$ cat config.mk
export PLATFORM = asap7
export DESIGN_NAME = mul_issue_ctrl
export DESIGN_NICKNAME = d
export VERILOG_FILES = /design/src/rtl/mul_pkg.sv /design/src/rtl/mul_watchdog.sv /design/src/rtl/mul_issue_ctrl.sv
export SDC_FILE = /design/constraint.sdc
export NUM_CORES = 1
export LEC_CHECK = 0
export BUFFER_PORTS_ARGS = -buffer_cell BUFx2_ASAP7_75t_R
export CORE_MARGIN = 1
export CORE_UTILIZATION = 46
export CORNER = BC
export DETAILED_ROUTE_END_ITERATION = 8
export GPL_TIMING_DRIVEN = 0
export PLACE_DENSITY = 0.76
export SYNTH_ARGS = -nofsm -noshare
export SYNTH_HDL_FRONTEND = slang
export SYNTH_SLANG_ARGS = --single-unit
$ cat constraint.sdc
# times in ps, capacitances in fF
create_clock -name clk -period 260 [get_ports clk]
set_input_delay 13 -clock clk [delete_from_list [all_inputs] [get_ports clk]]
set_output_delay 13 -clock clk [all_outputs]
set_load 0.5 [all_outputs]
$ cat src/rtl/mul_pkg.sv
// Shared types and helpers for the multiplier issue controller.
//   mul_state_e : controller FSM states
//   MUL_SRC_W   : width of the extended operands sent to basemul
//   MUL_RES_W   : width of the basemul product
//   ext33()     : sign/zero-extends a 32-bit operand to MUL_SRC_W bits
package mul_pkg;

  localparam int unsigned MUL_SRC_W = 33;
  localparam int unsigned MUL_RES_W = 64;

  typedef enum logic [2:0] {
    StIdle,
    StIssue,
    StWait,
    StDone,
    StDrain
  } mul_state_e;

  function automatic logic [MUL_SRC_W-1:0] ext33(input logic [31:0] x, input logic signed_en);
    return {signed_en & x[31], x};
  endfunction

endpackage

$ cat src/rtl/mul_watchdog.sv
// Bounded cycle counter used to detect a multiplier that never answers.
//   clk, reset : clock and asynchronous active-high reset
//   clr_i      : restart the count from zero (takes priority over en_i)
//   en_i       : count this cycle
//   expired_o  : high during the TIMEOUT-th enabled cycle since the last clear
module mul_watchdog #(
  parameter int unsigned TIMEOUT = 255
) (
  input  logic clk,
  input  logic reset,
  input  logic clr_i,
  input  logic en_i,
  output logic expired_o
);

  localparam int unsigned CntW = $clog2(TIMEOUT + 1);

  logic [CntW-1:0] cnt_q, cnt_d;
  logic            at_limit;

  assign at_limit  = (cnt_q >= CntW'(TIMEOUT - 1));
  assign expired_o = en_i && at_limit;

  always_comb begin
    cnt_d = cnt_q;
    if (clr_i) begin
      cnt_d = '0;
    end else if (en_i && !at_limit) begin
      cnt_d = cnt_q + 1'b1;
    end
  end

  always_ff @(posedge clk or posedge reset) begin
    if (reset) begin
      cnt_q <= '0;
    end else begin
      cnt_q <= cnt_d;
    end
  end

endmodule

$ cat src/rtl/mul_issue_ctrl.sv
// Request/response controller in front of the iterative multiplier (basemul).
// Accepts one 32-bit multiply request at a time, issues extended operands over
// the in_valid/in_ready handshake, captures the result pulse and returns the
// selected half under valid/ready backpressure.
//   req_*          : request port from execute (valid/ready)
//   mul_in_*, src* : issue port to basemul (valid/ready)
//   mul_out_valid, mul_result : single-cycle result pulse from basemul
//   rsp_*          : response port (valid/ready), data = selected half
//   flush          : cancel the in-flight operation
//   err_timeout, err_spurious : sticky error flags, cleared only by reset
module mul_issue_ctrl
  import mul_pkg::*;
#(
  parameter int unsigned TAG_W   = 4,
  parameter int unsigned TIMEOUT = 255
) (
  input  logic                 clk,
  input  logic                 reset,
  input  logic                 flush,
  input  logic                 req_valid,
  output logic                 req_ready,
  input  logic [31:0]          req_x,
  input  logic [31:0]          req_y,
  input  logic                 req_signed,
  input  logic                 req_high,
  input  logic [TAG_W-1:0]     req_tag,
  output logic                 mul_in_valid,
  input  logic                 mul_in_ready,
  output logic [MUL_SRC_W-1:0] mul_src1,
  output logic [MUL_SRC_W-1:0] mul_src2,
  input  logic                 mul_out_valid,
  input  logic [MUL_RES_W-1:0] mul_result,
  output logic                 rsp_valid,
  input  logic                 rsp_ready,
  output logic [31:0]          rsp_data,
  output logic [MUL_RES_W-1:0] rsp_full,
  output logic [TAG_W-1:0]     rsp_tag,
  output logic                 err_timeout,
  output logic                 err_spurious
);

  mul_state_e state_q, state_d;

  logic [MUL_SRC_W-1:0] src1_q, src1_d;
  logic [MUL_SRC_W-1:0] src2_q, src2_d;
  logic                 high_q, high_d;
  logic [TAG_W-1:0]     tag_q, tag_d;
  logic [MUL_RES_W-1:0] res_q, res_d;
  logic                 err_timeout_q, err_timeout_d;
  logic                 err_spurious_q, err_spurious_d;

  logic accept;
  logic capture;
  logic set_timeout;
  logic wd_clr, wd_en, wd_expired;

  // Counter restarts on the issue handshake, even when it coincides with a
  // flush, so DRAIN gets a full timeout window.
  assign wd_clr = (state_q == StIssue) && mul_in_ready;
  assign wd_en  = (state_q == StWait) || (state_q == StDrain);

  mul_watchdog #(
    .TIMEOUT(TIMEOUT)
  ) u_watchdog (
    .clk      (clk),
    .reset    (reset),
    .clr_i    (wd_clr),
    .en_i     (wd_en),
    .expired_o(wd_expired)
  );

  // State register
  always_ff @(posedge clk or posedge reset) begin
    if (reset) begin
      state_q <= StIdle;
    end else begin
      state_q <= state_d;
    end
  end

  // Next-state logic
  always_comb begin
    state_d     = state_q;
    capture     = 1'b0;
    set_timeout = 1'b0;
    unique case (state_q)
      StIdle: begin
        if (accept) state_d = StIssue;
      end
      StIssue: begin
        // Once in_ready is seen the multiplier owns the operation.
        if (mul_in_ready) begin
          state_d = flush ? StDrain : StWait;
        end else if (flush) begin
          state_d = StIdle;
        end
      end
      StWait: begin
        if (flush) begin
          // A result arriving with the flush already ends the operation.
          state_d = mul_out_valid ? StIdle : StDrain;
        end else if (mul_out_valid) begin
          capture = 1'b1;
          state_d = StDone;
        end else if (wd_expired) begin
          set_timeout = 1'b1;
          state_d     = StIdle;
        end
      end
      StDone: begin
        if (flush) begin
          state_d = StIdle;
        end else if (rsp_ready) begin
          state_d = accept ? StIssue : StIdle;
        end
      end
      StDrain: begin
        if (mul_out_valid) begin
          state_d = StIdle;
        end else if (wd_expired) begin
          set_timeout = 1'b1;
          state_d     = StIdle;
        end
      end
      default: state_d = StIdle;
    endcase
  end

  // Output logic
  always_comb begin
    req_ready    = 1'b0;
    mul_in_valid = 1'b0;
    rsp_valid    = 1'b0;
    unique case (state_q)
      StIdle:  req_ready = 1'b1;
      StIssue: mul_in_valid = 1'b1;
      StDone: begin
        rsp_valid = 1'b1;
        req_ready = rsp_ready && !flush;
      end
      default: ;
    endcase
  end

  assign accept = req_valid && req_ready;

  // Datapath and sticky error next-state
  always_comb begin
    src1_d         = src1_q;
    src2_d         = src2_q;
    high_d         = high_q;
    tag_d          = tag_q;
    res_d          = res_q;
    err_timeout_d  = err_timeout_q || set_timeout;
    err_spurious_d = err_spurious_q;
    if (accept) begin
      src1_d = ext33(req_y, req_signed);
      src2_d = ext33(req_x, req_signed);
      high_d = req_high;
      tag_d  = req_tag;
    end
    if (capture) begin
      res_d = mul_result;
    end
    if (mul_out_valid && !wd_en) begin
      err_spurious_d = 1'b1;
    end
  end

  always_ff @(posedge clk or posedge reset) begin
    if (reset) begin
      src1_q         <= '0;
      src2_q         <= '0;
      high_q         <= 1'b0;
      tag_q          <= '0;
      res_q          <= '0;
      err_timeout_q  <= 1'b0;
      err_spurious_q <= 1'b0;
    end else begin
      src1_q         <= src1_d;
      src2_q         <= src2_d;
      high_q         <= high_d;
      tag_q          <= tag_d;
      res_q          <= res_d;
      err_timeout_q  <= err_timeout_d;
      err_spurious_q <= err_spurious_d;
    end
  end

  assign mul_src1     = src1_q;
  assign mul_src2     = src2_q;
  assign rsp_full     = res_q;
  assign rsp_data     = high_q ? res_q[63:32] : res_q[31:0];
  assign rsp_tag      = tag_q;
  assign err_timeout  = err_timeout_q;
  assign err_spurious = err_spurious_q;

endmodule
$ cat asap7_excerpts/config.mk
# Some lines of asap7/config.mk
# A value set with ?= is a default, which the design's own settings replace.
export DONT_USE_CELLS          = *x1p*_ASAP7* *xp*_ASAP7*
export DONT_USE_CELLS          += SDF* ICG*
export IO_PLACER_H             ?= M4
export IO_PLACER_V             ?= M5
export PLACE_DENSITY ?= 0.60
export MIN_ROUTING_LAYER       ?= M2
export MIN_CLK_ROUTING_LAYER   ?= M4
export MAX_ROUTING_LAYER       ?= M7
$ cat asap7_excerpts/tech.lef
# Some lines of asap7/lef/asap7_tech_1x_201209.lef
LAYER M1
  TYPE ROUTING ;
  DIRECTION VERTICAL ;
  PITCH 0.036 ;
  WIDTH 0.018 ;
END M1
LAYER M2
  TYPE ROUTING ;
  DIRECTION HORIZONTAL ;
  WIDTH 0.018 ;
  PITCH 0.045 0.036 ;
END M2
LAYER M3
  TYPE ROUTING ;
  DIRECTION VERTICAL ;
  PITCH 0.036 ;
  WIDTH 0.018 ;
END M3
LAYER M4
  TYPE ROUTING ;
  DIRECTION HORIZONTAL ;
  PITCH 0.048 ;
  WIDTH 0.024 ;
END M4
LAYER M5
  TYPE ROUTING ;
  DIRECTION VERTICAL ;
  PITCH 0.048 ;
  WIDTH 0.024 ;
END M5
LAYER M6
  TYPE ROUTING ;
  DIRECTION HORIZONTAL ;
  PITCH 0.064 ;
  WIDTH 0.032 ;
END M6
LAYER M7
  TYPE ROUTING ;
  DIRECTION VERTICAL ;
  PITCH 0.064 ;
  WIDTH 0.032 ;
  TYPE ROUTING ;
  DIRECTION VERTICAL ;
END M7
# Some lines of asap7/lef/asap7sc7p5t_28_R_1x_220121a.lef
SITE asap7sc7p5t
  CLASS CORE ;
  SIZE 0.054 BY 0.270 ;
END asap7sc7p5t
$ cat asap7_excerpts/setRC.tcl
# Some lines of asap7/setRC.tcl
# Resistance in kohm and capacitance in fF, per um of wire. Final timing uses extracted values instead.
set_layer_rc -layer M2 -resistance 4.62311E-02 -capacitance 1.84542E-01
set_layer_rc -layer M3 -resistance 3.63251E-02 -capacitance 1.53955E-01
set_layer_rc -layer M4 -resistance 2.03083E-02 -capacitance 1.89434E-01
set_layer_rc -layer M5 -resistance 1.93005E-02 -capacitance 1.71593E-01
set_layer_rc -layer M6 -resistance 1.18619E-02 -capacitance 1.76146E-01
set_layer_rc -layer M7 -resistance 1.25311E-02 -capacitance 1.47030E-01
set_wire_rc -signal -resistance 3.23151E-02 -capacitance 1.73323E-01
set_wire_rc -clock -resistance 5.13971E-02 -capacitance 1.44549E-01
$ cat asap7_excerpts/cells.lib
/* Excerpt of the cell library that the flow read, with its values unchanged. It holds, for a
   selection of cell families, the type with the most instances after synthesis of run 1. It also
   covers part of the worst setup path after layout of run 1. Some of that path's arcs have their
   delay table, in full. Of an arc's conditions, only those that set its delay on the path are kept.
   Further tables are examples, with their first few index points only. Units and nominal
   conditions, the same in each file, are given once. Other cells, attributes and tables are
   omitted. */
/* asap7/lib/NLDM/asap7sc7p5t_AO_RVT_FF_nldm_211120.lib.gz */
library (asap7sc7p5t_AO_RVT_FF_nldm_211120) {
  delay_model : table_lookup;
  capacitive_load_unit (1,ff);
  leakage_power_unit : "1pW";
  time_unit : "1ps";
  voltage_unit : "1V";
  nom_temperature : 0;
  nom_voltage : 0.77;
  operating_conditions (PVT_0P77V_0C) {
    process : 1;
    temperature : 0;
    voltage : 0.77;
  }
  lu_table_template (delay_template_7x7_x1) {
    variable_1 : input_net_transition;
    variable_2 : total_output_net_capacitance;
  }
  cell (AO21x1_ASAP7_75t_R) {
    area : 0.08748;
    leakage_power () {
      value : 82.0151;
    }
    pin (Y) {
      direction : output;
      function : "(A1 * A2) + (B)";
    }
    pin (A1) {
      direction : input;
      capacitance : 0.620008;
      rise_capacitance : 0.620008;
      fall_capacitance : 0.611597;
    }
    pin (A2) {
      direction : input;
      capacitance : 0.634173;
      rise_capacitance : 0.634173;
      fall_capacitance : 0.634001;
    }
    pin (B) {
      direction : input;
      capacitance : 0.634463;
      rise_capacitance : 0.626818;
      fall_capacitance : 0.634463;
    }
  }
  cell (AO22x1_ASAP7_75t_R) {
    area : 0.13122;
    pin (Y) {
      direction : output;
      function : "(A1 * A2) + (B1 * B2)";
      timing () {
        related_pin : "B2";
        timing_sense : positive_unate;
        timing_type : combinational;
        when : "(!A1 * A2 * B1)";
        cell_fall (delay_template_7x7_x1) {
          index_1 ("5, 10, 20, 40, 80, 160, 320");
          index_2 ("0.72, 1.44, 2.88, 5.76, 11.52, 23.04, 46.08");
          values ( \
            "17.1951, 19.5608, 23.5305, 30.638, 44.1526, 70.8264, 124.064", \
            "18.5216, 20.8743, 24.8632, 31.9688, 45.4801, 72.1594, 125.401", \
            "21.5681, 23.885, 27.8604, 34.9775, 48.4837, 75.165, 128.404", \
            "26.3802, 28.7921, 32.8667, 40.063, 53.5545, 80.1212, 133.43", \
            "33.0654, 35.5845, 39.7483, 47.0205, 60.6437, 87.3766, 140.602", \
            "42.4837, 45.2581, 49.6322, 56.9862, 70.6097, 97.4319, 150.876", \
            "56.1954, 59.3576, 64.1689, 71.8814, 85.7208, 112.404, 165.674" \
          );
        }
      }
    }
    pin (A1) {
      direction : input;
      capacitance : 0.415121;
      rise_capacitance : 0.415121;
      fall_capacitance : 0.414887;
    }
    pin (A2) {
      direction : input;
      capacitance : 0.451093;
      rise_capacitance : 0.445555;
      fall_capacitance : 0.451093;
    }
    pin (B1) {
      direction : input;
      capacitance : 0.439486;
      rise_capacitance : 0.439486;
      fall_capacitance : 0.434294;
    }
    pin (B2) {
      direction : input;
      capacitance : 0.466129;
      rise_capacitance : 0.466129;
      fall_capacitance : 0.465552;
    }
  }
}
/* asap7/lib/NLDM/asap7sc7p5t_INVBUF_RVT_FF_nldm_220122.lib.gz */
library (asap7sc7p5t_INVBUF_RVT_FF_nldm_211120) {
  lu_table_template (delay_template_7x7_x1) {
    variable_1 : input_net_transition;
    variable_2 : total_output_net_capacitance;
  }
  cell (BUFx2_ASAP7_75t_R) {
    area : 0.0729;
    pin (Y) {
      direction : output;
      function : "A";
      timing () {
        related_pin : "A";
        timing_sense : positive_unate;
        timing_type : combinational;
        cell_fall (delay_template_7x7_x1) {
          index_1 ("5, 10, 20, 40, 80, 160, 320");
          index_2 ("1.44, 2.88, 5.76, 11.52, 23.04, 46.08, 92.16");
          values ( \
            "13.3951, 15.6055, 19.421, 26.363, 39.8217, 66.6058, 120.096", \
            "15.033, 17.2451, 21.0313, 27.9712, 41.4448, 68.2199, 121.71", \
            "18.1586, 20.3794, 24.1683, 31.066, 44.5322, 71.325, 124.821", \
            "22.9131, 25.2633, 29.1814, 36.1697, 49.6531, 76.4239, 129.922", \
            "29.5341, 32.0679, 36.0939, 43.2757, 56.7233, 83.4518, 136.725", \
            "38.7051, 41.5085, 45.8997, 53.2235, 66.7106, 93.3994, 146.873", \
            "51.8613, 55.0698, 59.9474, 67.7138, 81.4166, 108.192, 161.789" \
          );
        }
      }
    }
    pin (A) {
      direction : input;
      capacitance : 0.577042;
      rise_capacitance : 0.577042;
      fall_capacitance : 0.576706;
    }
  }
  cell (INVx1_ASAP7_75t_R) {
    area : 0.04374;
    leakage_power () {
      value : 32.6162;
    }
    pin (Y) {
      direction : output;
      function : "!A";
    }
    pin (A) {
      direction : input;
      capacitance : 0.683716;
      rise_capacitance : 0.683678;
      fall_capacitance : 0.683716;
    }
  }
}
/* asap7/lib/NLDM/asap7sc7p5t_OA_RVT_FF_nldm_211120.lib.gz */
library (asap7sc7p5t_OA_RVT_FF_nldm_211120) {
  cell (OA21x2_ASAP7_75t_R) {
    area : 0.10206;
    leakage_power () {
      value : 118.393;
    }
    pin (Y) {
      direction : output;
      function : "(A1 * B) + (A2 * B)";
    }
    pin (A1) {
      direction : input;
      capacitance : 0.618357;
      rise_capacitance : 0.61012;
      fall_capacitance : 0.618357;
    }
    pin (A2) {
      direction : input;
      capacitance : 0.64849;
      rise_capacitance : 0.64849;
      fall_capacitance : 0.648421;
    }
    pin (B) {
      direction : input;
      capacitance : 0.636321;
      rise_capacitance : 0.636321;
      fall_capacitance : 0.629252;
    }
  }
}
/* asap7/lib/NLDM/asap7sc7p5t_SIMPLE_RVT_FF_nldm_211120.lib.gz */
library (asap7sc7p5t_SIMPLE_RVT_FF_nldm_250407) {
  lu_table_template (delay_template_7x7) {
    variable_1 : input_net_transition;
    variable_2 : total_output_net_capacitance;
  }
  cell (NOR3x1_ASAP7_75t_R) {
    area : 0.16038;
    pin (Y) {
      direction : output;
      function : "(!A * !B * !C)";
      timing () {
        related_pin : "B";
        timing_sense : negative_unate;
        timing_type : combinational;
        cell_fall (delay_template_7x7) {
          index_1 ("5, 10, 20, 40, 80, 160, 320");
          index_2 ("0.72, 1.44, 2.88, 5.76, 11.52, 23.04, 46.08");
          values ( \
            "8.40637, 10.2052, 13.6794, 20.475, 33.9215, 60.7056, 114.203", \
            "9.85096, 11.6699, 15.1826, 22.0241, 35.4982, 62.2836, 115.812", \
            "12.4117, 14.5672, 18.2707, 25.1415, 38.6709, 65.4916, 119.049", \
            "15.9457, 18.6904, 23.5015, 31.4062, 45.0915, 71.9408, 125.494", \
            "20.7883, 24.4235, 30.5755, 40.8467, 57.4381, 84.9124, 138.49", \
            "27.8126, 32.4058, 40.4233, 53.8723, 75.5262, 109.448, 164.545", \
            "38.0671, 43.9657, 54.4301, 71.7294, 100.177, 144.355, 213.124" \
          );
        }
      }
    }
    pin (A) {
      direction : input;
      capacitance : 1.43523;
      rise_capacitance : 1.43523;
      fall_capacitance : 1.43052;
    }
    pin (B) {
      direction : input;
      capacitance : 1.39649;
      rise_capacitance : 1.34722;
      fall_capacitance : 1.39649;
    }
    pin (C) {
      direction : input;
      capacitance : 1.3572;
      rise_capacitance : 1.30257;
      fall_capacitance : 1.3572;
    }
  }
  cell (OR2x2_ASAP7_75t_R) {
    area : 0.08748;
    cell_leakage_power : 106.799;
    leakage_power () {
      value : 106.799;
    }
    pin (Y) {
      direction : output;
      function : "(A) + (B)";
    }
    pin (A) {
      direction : input;
      capacitance : 0.574119;
      rise_capacitance : 0.561511;
      fall_capacitance : 0.574119;
    }
    pin (B) {
      direction : input;
      capacitance : 0.572042;
      rise_capacitance : 0.572042;
      fall_capacitance : 0.571471;
    }
  }
}
/* asap7/lib/NLDM/asap7sc7p5t_SEQ_RVT_FF_nldm_220123.lib */
library (asap7sc7p5t_SEQ_RVT_FF_nldm_220123) {
  power_lut_template (passive_power_template_7x1) {
    variable_1 : input_transition_time;
  }
  cell (DFFASRHQNx1_ASAP7_75t_R) {
    area : 0.37908;
    leakage_power () {
      value : 190.671;
    }
    pin (QN) {
      direction : output;
      function : "IQN";
    }
    pin (CLK) {
      direction : input;
      capacitance : 0.503152;
      rise_capacitance : 0.503152;
      fall_capacitance : 0.502958;
      internal_power () {
        when : "(!D * !RESETN * !SETN * !QN)";
        rise_power (passive_power_template_7x1) {
          index_1 ("5, 10, 20");
          values ( \
            "0.3345, 0.32966, 0.324972" \
          );
        }
      }
    }
    pin (D) {
      direction : input;
      capacitance : 0.623429;
      rise_capacitance : 0.623429;
      fall_capacitance : 0.620511;
    }
    pin (RESETN) {
      direction : input;
      capacitance : 0.802909;
      rise_capacitance : 0.802909;
      fall_capacitance : 0.800303;
    }
    pin (SETN) {
      direction : input;
      capacitance : 1.16446;
      rise_capacitance : 1.16211;
      fall_capacitance : 1.16446;
    }
    ff (IQN,IQNN) {
      clear : "!SETN";
      clocked_on : "CLK";
      next_state : "!D";
      preset : "!RESETN";
    }
  }
}
---- Cells and area after synthesis of run 1, for the excerpt's cell types ----
instances and area
  library cell                   number  area of all instances (µm²)
  OA21x2                         167     17.044
  INVx1                          150     6.561
  DFFASRHQNx1                    148     56.104
  AO21x1                         74      6.474
  OR2x2                          67      5.861
  BUFx2                          22      1.604
  NOR3x1                         3       0.481
  AO22x1                         1       0.131
  types not in the excerpt (25)  111     11.212
  total                          743     105.472

---- Cell delays on the worst setup path of the routed design of run 1 ----
Loads are pin plus wire capacitance. Wire resistance can move a delay away from a plain table lookup.
launch
  kind .................................... reg-to-output
  clock arrival at the launching flip-flop .. 62.5 ps
arc by arc
  library cell  arc        edges         input wire delay (ps)  input slew (ps)  load (fF)  cell delay (ps)
  DFFASRHQNx1   CLK to QN  rise to rise  0.0                    13.3             1.43       42.8
  BUFx6f        A to Y     rise to rise  0.1                    18.2             10.34      17.9
  NOR3x1        B to Y     rise to fall  1.3                    15.8             1.79       14.2
  AO22x1        B2 to Y    fall to fall  0.1                    17.9             1.35       22.9
  BUFx6f        A to Y     fall to fall  0.0                    11.2             10.88      16.6
  BUFx4f        A to Y     fall to fall  2.2                    15.6             8.59       19.6
  AND2x4        B to Y     fall to fall  1.4                    15.9             2.16       16.3
  BUFx2         A to Y     fall to fall  0.2                    6.4              1.23       13.5
at the end point
  data arrival time ....................... 231.8 ps
  data required time ...................... 247.0 ps
  path slack .............................. 15.2 ps

==> flow_summary.toml, run 1 <==
[status]
status = "completed"

[synthesis]
synth_fa_ha_area_share_pct = 0
synth_top_area_share_pct = 53.2
async_flop_share_pct = 100
synth_compound_area_share_pct = 24.3
yosysMostFrequentCell = "OA21x2"
synth.area.top_cells = "DFFASRHQNx1 53%, OA21x2 16%, INVx1 6.2%"
syn_area_um2 = 105
ys.warnings.count = 1
synth_simple_gate_area_share_pct = 12.0
synth_xor_xnor_area_share_pct = 0.152
yosysSeqAreaShare_pct = 53.2
ys_top_cells_by_count = "167 x OA21x2, 150 x INVx1, 148 x DFFASRHQNx1, 74 x AO21x1, 67 x OR2x2"
syn_area_per_cell_um2 = 0.142
synth_comb_area_leader = "compound AO/OA/AOI/OAI gates"
syn_inst = 743
ys.flop_type = "DFFASRHQNx1"
yosysTopAreaCell = "DFFASRHQNx1"
ys_types = 33
ys_ff_latch = 148

[cts]
h-tree-depth = 4
cts_resized = 0
clock-sinks = 148
clk_pin_slew_ps = 13
clkLatencyLatePin_ps = 63
cts_buffers = 17
ctsRootBufferMaster = "BUFx4"
cts_tree = "done"
clockBufferDepth = 2
postCtsSetupBuffers = 0

[floorplanning]
row_count = 55
core-area_um2 = 224
die_w_um = 17.1
start_util_pct = 47.1
die_y_um = 17.1
boundaryPins = 312
dieArea_um2 = 294

[grt]
globalRouteOverflowTotal = 0
grt_usage_pct = 13.1
grt_pass1_wl_mm = 4.96
grt_pass1_vias = 9583
grt_start_max_net_pins = 43

[placed_design]
dp.final_hpwl_mm = 2.12
io_buffer_count = 311
gp_congestion = 0.553

[critical_path]
critPathSlowestCell = "DFFASRHQNx1"
cpLargestDelayFamily = "buffers and inverters"
endpoint_kind = "output pin"
path_common_cell = "BUFx6f"
cp_max_fo = 10
crit_chain = "BUFx6f > NOR3x1 > AO22x1 > BUFx6f > BUFx4f > AND2x4 > BUFx2"
crit_buf_inv = 4
path_class = "flop to output pin"
cp_data_arrival_time_ps = 232
startpoint_type = "flop"
worstPathRequired_ps = 247
cpPeakStageDelay_ps = 43

[power_and_ir_drop]
p_switching_mw = 1.96
leakagePower_nw = 97.7
power_frac_clock_pct = 14.5
swShare_pct = 34.5
internal-power_mw = 3.73
power_frac_seq_pct = 29.7
ir_drop_mv = 9.93
p_per_area_mw_per_mm2 = 31600
total_power_mw = 5.69
combPwrFrac_pct = 55.9

[cells_and_area]
diodes = 0
drive_gt1_share_pct = 65.4
syn2layout_area_growth_pct = 70.7
nNetsFinal = 1852
postLayoutCoreUtil_pct = 80.5

[sta]
slew_headroom_pct = 58.3
setup_viol = 0
max_freq_ghz = 4.09
hold_viol_final = 0
rsz0062_at_grt = "false"
fin_crit_ps = 245
drv_slew = 0
finClkSkew_ps = 3.66
period_share_pct = 94.2
tightest_slew_ps = 134
fin_setup_tns_ps = 0

[routing]
firstDrtPassIters = 4
drc_errors = 0
wl_m4_um = 571
via_count = 11400
ant_nets = 0
drt-vias-per-instance = 6.22
wirelength_mm = 3.92
wl_per_cell_um = 2.14
wl_m2_mm = 1.08
drt_iter0_drc = 204
wl_m3_mm = 2.01

[worst_hold_path]
hold_path.class = "primary input to flop"

[job]
maxCapViolCount = 0
[cells in the final DEF (no fill, tap or decap), types with 15 or more instances in the layout]
| cell type | count |
|---|---|
| AO21x1 | 74 |
| BUFx10 | 16 |
| BUFx2 | 821 |
| BUFx3 | 15 |
| DFFASRHQNx1 | 148 |
| INVx1 | 149 |
| NAND2x1 | 37 |
| OA21x2 | 167 |
| OR2x2 | 67 |
| TIEHIx1 | 148 |
[area by class of cell]
class	count	area, um^2
Multi-Input combinational cell	397	38.5
Tap cell	110	3.21
Tie cell	148	6.47
Fill cell	863	43.6
Clock inverter	14	2.20
Sequential cell	148	56.1
Inverter	151	6.65
Buffer	46	4.17
Clock buffer	18	3.54
Timing Repair Buffer	802	59.2
[worst paths after layout]
path                             start           to  slack [ps]  depth (start not counted)
setup / recovery            state_q[0]    req_ready          15                          7
hold / removal                req_y[1]  mul_src1[1]           2                          5
setup reg to reg            state_q[0]  mul_src2[6]          42                          8
hold reg to reg            err_timeout  err_timeout          40                          1
max in group asynchronous        reset  rsp_full[3]         184                          8
min in group asynchronous        reset  mul_src2[9]          11                          7
[stage by stage]
| stage | setup slack [ps] | cell area (um^2) | hold slack [ps] | cells |
|---|---|---|---|---|
| CTS | 18.7 | 164 | -26.7 | 1617 |
| finish | 15.2 | 180 | 1.54 | 1834 |
| floorplan | 80.6 | 112 | 15.0 | 890 |
| global placement | 51.8 | 138 | 29.3 | 1311 |
| detailed placement | 64.5 | 139 | 29.4 | 1314 |
| global route | 7.07 | 180 | -0.685 | 1834 |
[repair_timing]
action                                  in CTS  in global routing
hold buffers                               271                217
endpoints found under the setup margin       0                  0
hold endpoints to repair                   184                123
[worst reg2reg max path, delay by kind of cell (launching register included)]
family	cells	stage delay, ps
compound gates	2	45
simple gates	2	38
flops	1	43
buf+inv	4	77
[sequential cells by signal (all words and copies together) (netlist names), 3 cells and up]
name	flops
u_watchdog.cnt_q	8
state_q	3
mul_src1	33
rsp_tag	4
mul_src2	33
rsp_full	64
[power by group through the flow]
| stage | sequential, mW | clock [mW] | combinational (mW) |
|---|---|---|---|
| 2_1_floorplan | 1.68 | 0 | 1.76 |
| 3_3_place_gp | 1.69 | 0 | 2.61 |
| 3_5_place_dp | 1.69 | 0 | 2.63 |
| 4_1_cts | 1.67 | 0.819 | 2.97 |
| 5_1_grt | 1.70 | 0.852 | 3.29 |
| 6_report | 1.69 | 0.823 | 3.18 |
[cells by family after synthesis]
kind of cell / Yosys count
and+or+nand+nor: 139
AOI/OAI and AO/OA: 257
other: 1
DFF: 148
buffers and inverters: 197
xor gates and xnor gates: 1
[routing by layer]
layer  share of wire (%)  global-route usage, %  vias to the layer above
M2                    27                   27.3                     5842
M3                    51                   26.0                     1199
M5                   6.5                   6.24                        0
M4                    15                   5.26                      228
M6                     0                      0                        0
M7                     0                      0                        -
M1                     -                      -                     4140
(Power assumes the default switching activity.)
==> run 2, diff against run 1 <==
--- a/config.mk
+++ b/config.mk
@@ -11,7 +11,7 @@
 export CORNER = BC
 export DETAILED_ROUTE_END_ITERATION = 8
 export GPL_TIMING_DRIVEN = 0
-export PLACE_DENSITY = 0.76
+export PLACE_DENSITY = 0.82
 export SYNTH_ARGS = -nofsm -noshare
 export SYNTH_HDL_FRONTEND = slang
 export SYNTH_SLANG_ARGS = --single-unit
==> run 2 against run 1 <==
Net effect:
- clock skew increased by 1.1 ps
- flip-flop and latch count unchanged
- via count increased by 4.4%
- register-to-register slack got worse by 2 ps
- worst hold slack improved by 1.7 ps
- wire length increased by 5.9%
- largest cell class unchanged
- total power increased by 1.4%
- worst setup slack improved by 1.5 ps
- sequential power about the same
- clock power increased by 4.3%
- cell count unchanged
- sequential share of layout area decreased by 0.21 points
- highest routed layer is now M7
==> flow_summary.toml, run 2 (synthesized netlist as in run 1, its figures left out) <==
[status]
status = "completed"

[floorplanning]
die_y_um = 17.1
core-area_um2 = 224
dieArea_um2 = 294
start_util_pct = 47.1
boundaryPins = 312
die_w_um = 17.1
row_count = 55

[cells_and_area]
postLayoutCoreUtil_pct = 81.0
diodes = 0
most-common-layout-cells = "822 x BUFx2, 167 x OA21x2, 149 x INVx1"
syn2layout_area_growth_pct = 71.9
final_cell_area_um2 = 181
layout_commonest_cell = "BUFx2"
largest_reg_flops = 64
drive_gt1_share_pct = 65.4
fin_cells = 1834
nNetsFinal = 1852

[routing]
wl_m4_um = 642
wl_m3_mm = 2.12
drt_iter0_drc = 194
ant_nets = 0
drt-vias-per-instance = 6.49
wirelength_mm = 4.15
wl_per_cell_um = 2.26
wl_m2_mm = 1.11
drc_errors = 0
firstDrtPassIters = 4
via_count = 11900

[cts]
clk_pin_slew_ps = 14
cts_tree = "done"
h-tree-depth = 4
cts_buffers = 17
clkLatencyLatePin_ps = 63
ctsRootBufferMaster = "BUFx4"
clockBufferDepth = 2
clock-sinks = 148

[critical_path]
worstSetupPathDepth = 7
path_class = "flop to output pin"
cp_data_arrival_time_ps = 230
worstPathRequired_ps = 247
cp_max_fo = 10
crit_buf_inv = 4
crit_chain = "BUFx3 > NOR3x1 > AO22x1 > BUFx6f > BUFx4f > AND2x4 > BUFx2"
cpPeakStageDelay_ps = 41
startpoint_type = "flop"
critPathSlowestCell = "DFFASRHQNx1"
reg2reg_depth = 8
endpoint_kind = "output pin"
cpLargestDelayFamily = "buffers and inverters"

[job]
maxCapViolCount = 0

[worst_hold_path]
hold_depth = 5
hold_path.class = "primary input to flop"

[sta]
fin_crit_ps = 243
hold_viol_final = 0
hold_slack_ps = 3.20
setup_viol = 0
drv_slew = 0
rsz0062_at_grt = "false"
finClkSkew_ps = 4.74
slew_headroom_pct = 73.1
fin_setup_tns_ps = 0
period_share_pct = 93.6
worst_slack_ps = 16.7
tightest_slew_ps = 86.1
max_freq_ghz = 4.11

[placed_design]
dp.final_hpwl_mm = 2.11
dpl_worst_slack_ps = 64.4
io_buffer_count = 311
placed_area_um2 = 138
dpl.cell_count = 1313
gp_congestion = 0.571

[grt]
globalRouteOverflowTotal = 0
grt_pass1_wl_mm = 5.21
grt_usage_pct = 13.8
grt_pass1_vias = 9824
grt_start_max_net_pins = 59

[power_and_ir_drop]
total_power_mw = 5.77
ir_drop_mv = 9.98
p_per_area_mw_per_mm2 = 31800
leakagePower_nw = 97.7
## run 2: cell count changes in the layout (fill, tap and decap cells not counted)
cell	change
BUFx2	+1
INVx4	-4
CKINVDCx6p67	+5
INVx5	-1
BUFx8	-1
BUFx16f	-1
CKINVDCx8	+1
## run 2: report_power, final
| group | switching, mW | total, mW | internal (mW) |
|---|---|---|---|
| Clock | 0.439 | 0.858 | 0.419 |
| Sequential | 0.204 | 1.70 | 1.49 |
| Combinational | 1.40 | 3.21 | 1.81 |
## run 2: final cells by class
cell class,instances,area [um^2]
Timing Repair Buffer,802,59.0
Sequential cell,148,56.1
Fill cell,755,42.4
Multi-Input combinational cell,397,38.5
Inverter,151,6.65
Tie cell,148,6.47
Buffer,46,4.17
Clock inverter,15,3.82
Clock buffer,17,3.37
Tap cell,110,3.21
## run 2: what timing repair did
action                    in CTS  in global routing
setup buffers                  0                  0
hold endpoints to repair     194                168
gates resized for setup        0                  0
hold buffers                 270                219
## run 2: worst paths after layout
path / endpoint / startpoint / slack, ps
worst max-delay path: req_ready / state_q[1] / 17
worst min-delay path: high_q / req_high / 3
worst max register to register: mul_src2[1] / state_q[1] / 40
worst min register to register: err_spurious / err_spurious / 37
max in group asynchronous: mul_src2[28] / reset / 177
min in group asynchronous: rsp_full[56] / reset / 11
## run 2: worst register-to-register path: stages, from the launching register on
cell         delay, ps
DFFASRHQNx1         41
BUFx3               21
NOR3x1              14
AO22x1              23
BUFx6f              17
NAND2x2             22
BUFx2               31
OA21x2              22
BUFx2               14
## run 2: routing by layer
metal  vias up  global-route usage, %  share of wire, %
M4         270                   5.42                15
M7           -                      0              0.14
M6           2                      0                 0
M3        1395                   28.4                51
M2        6102                   29.1                27
M5           2                   5.11               6.7
M1        4140                      -                 -
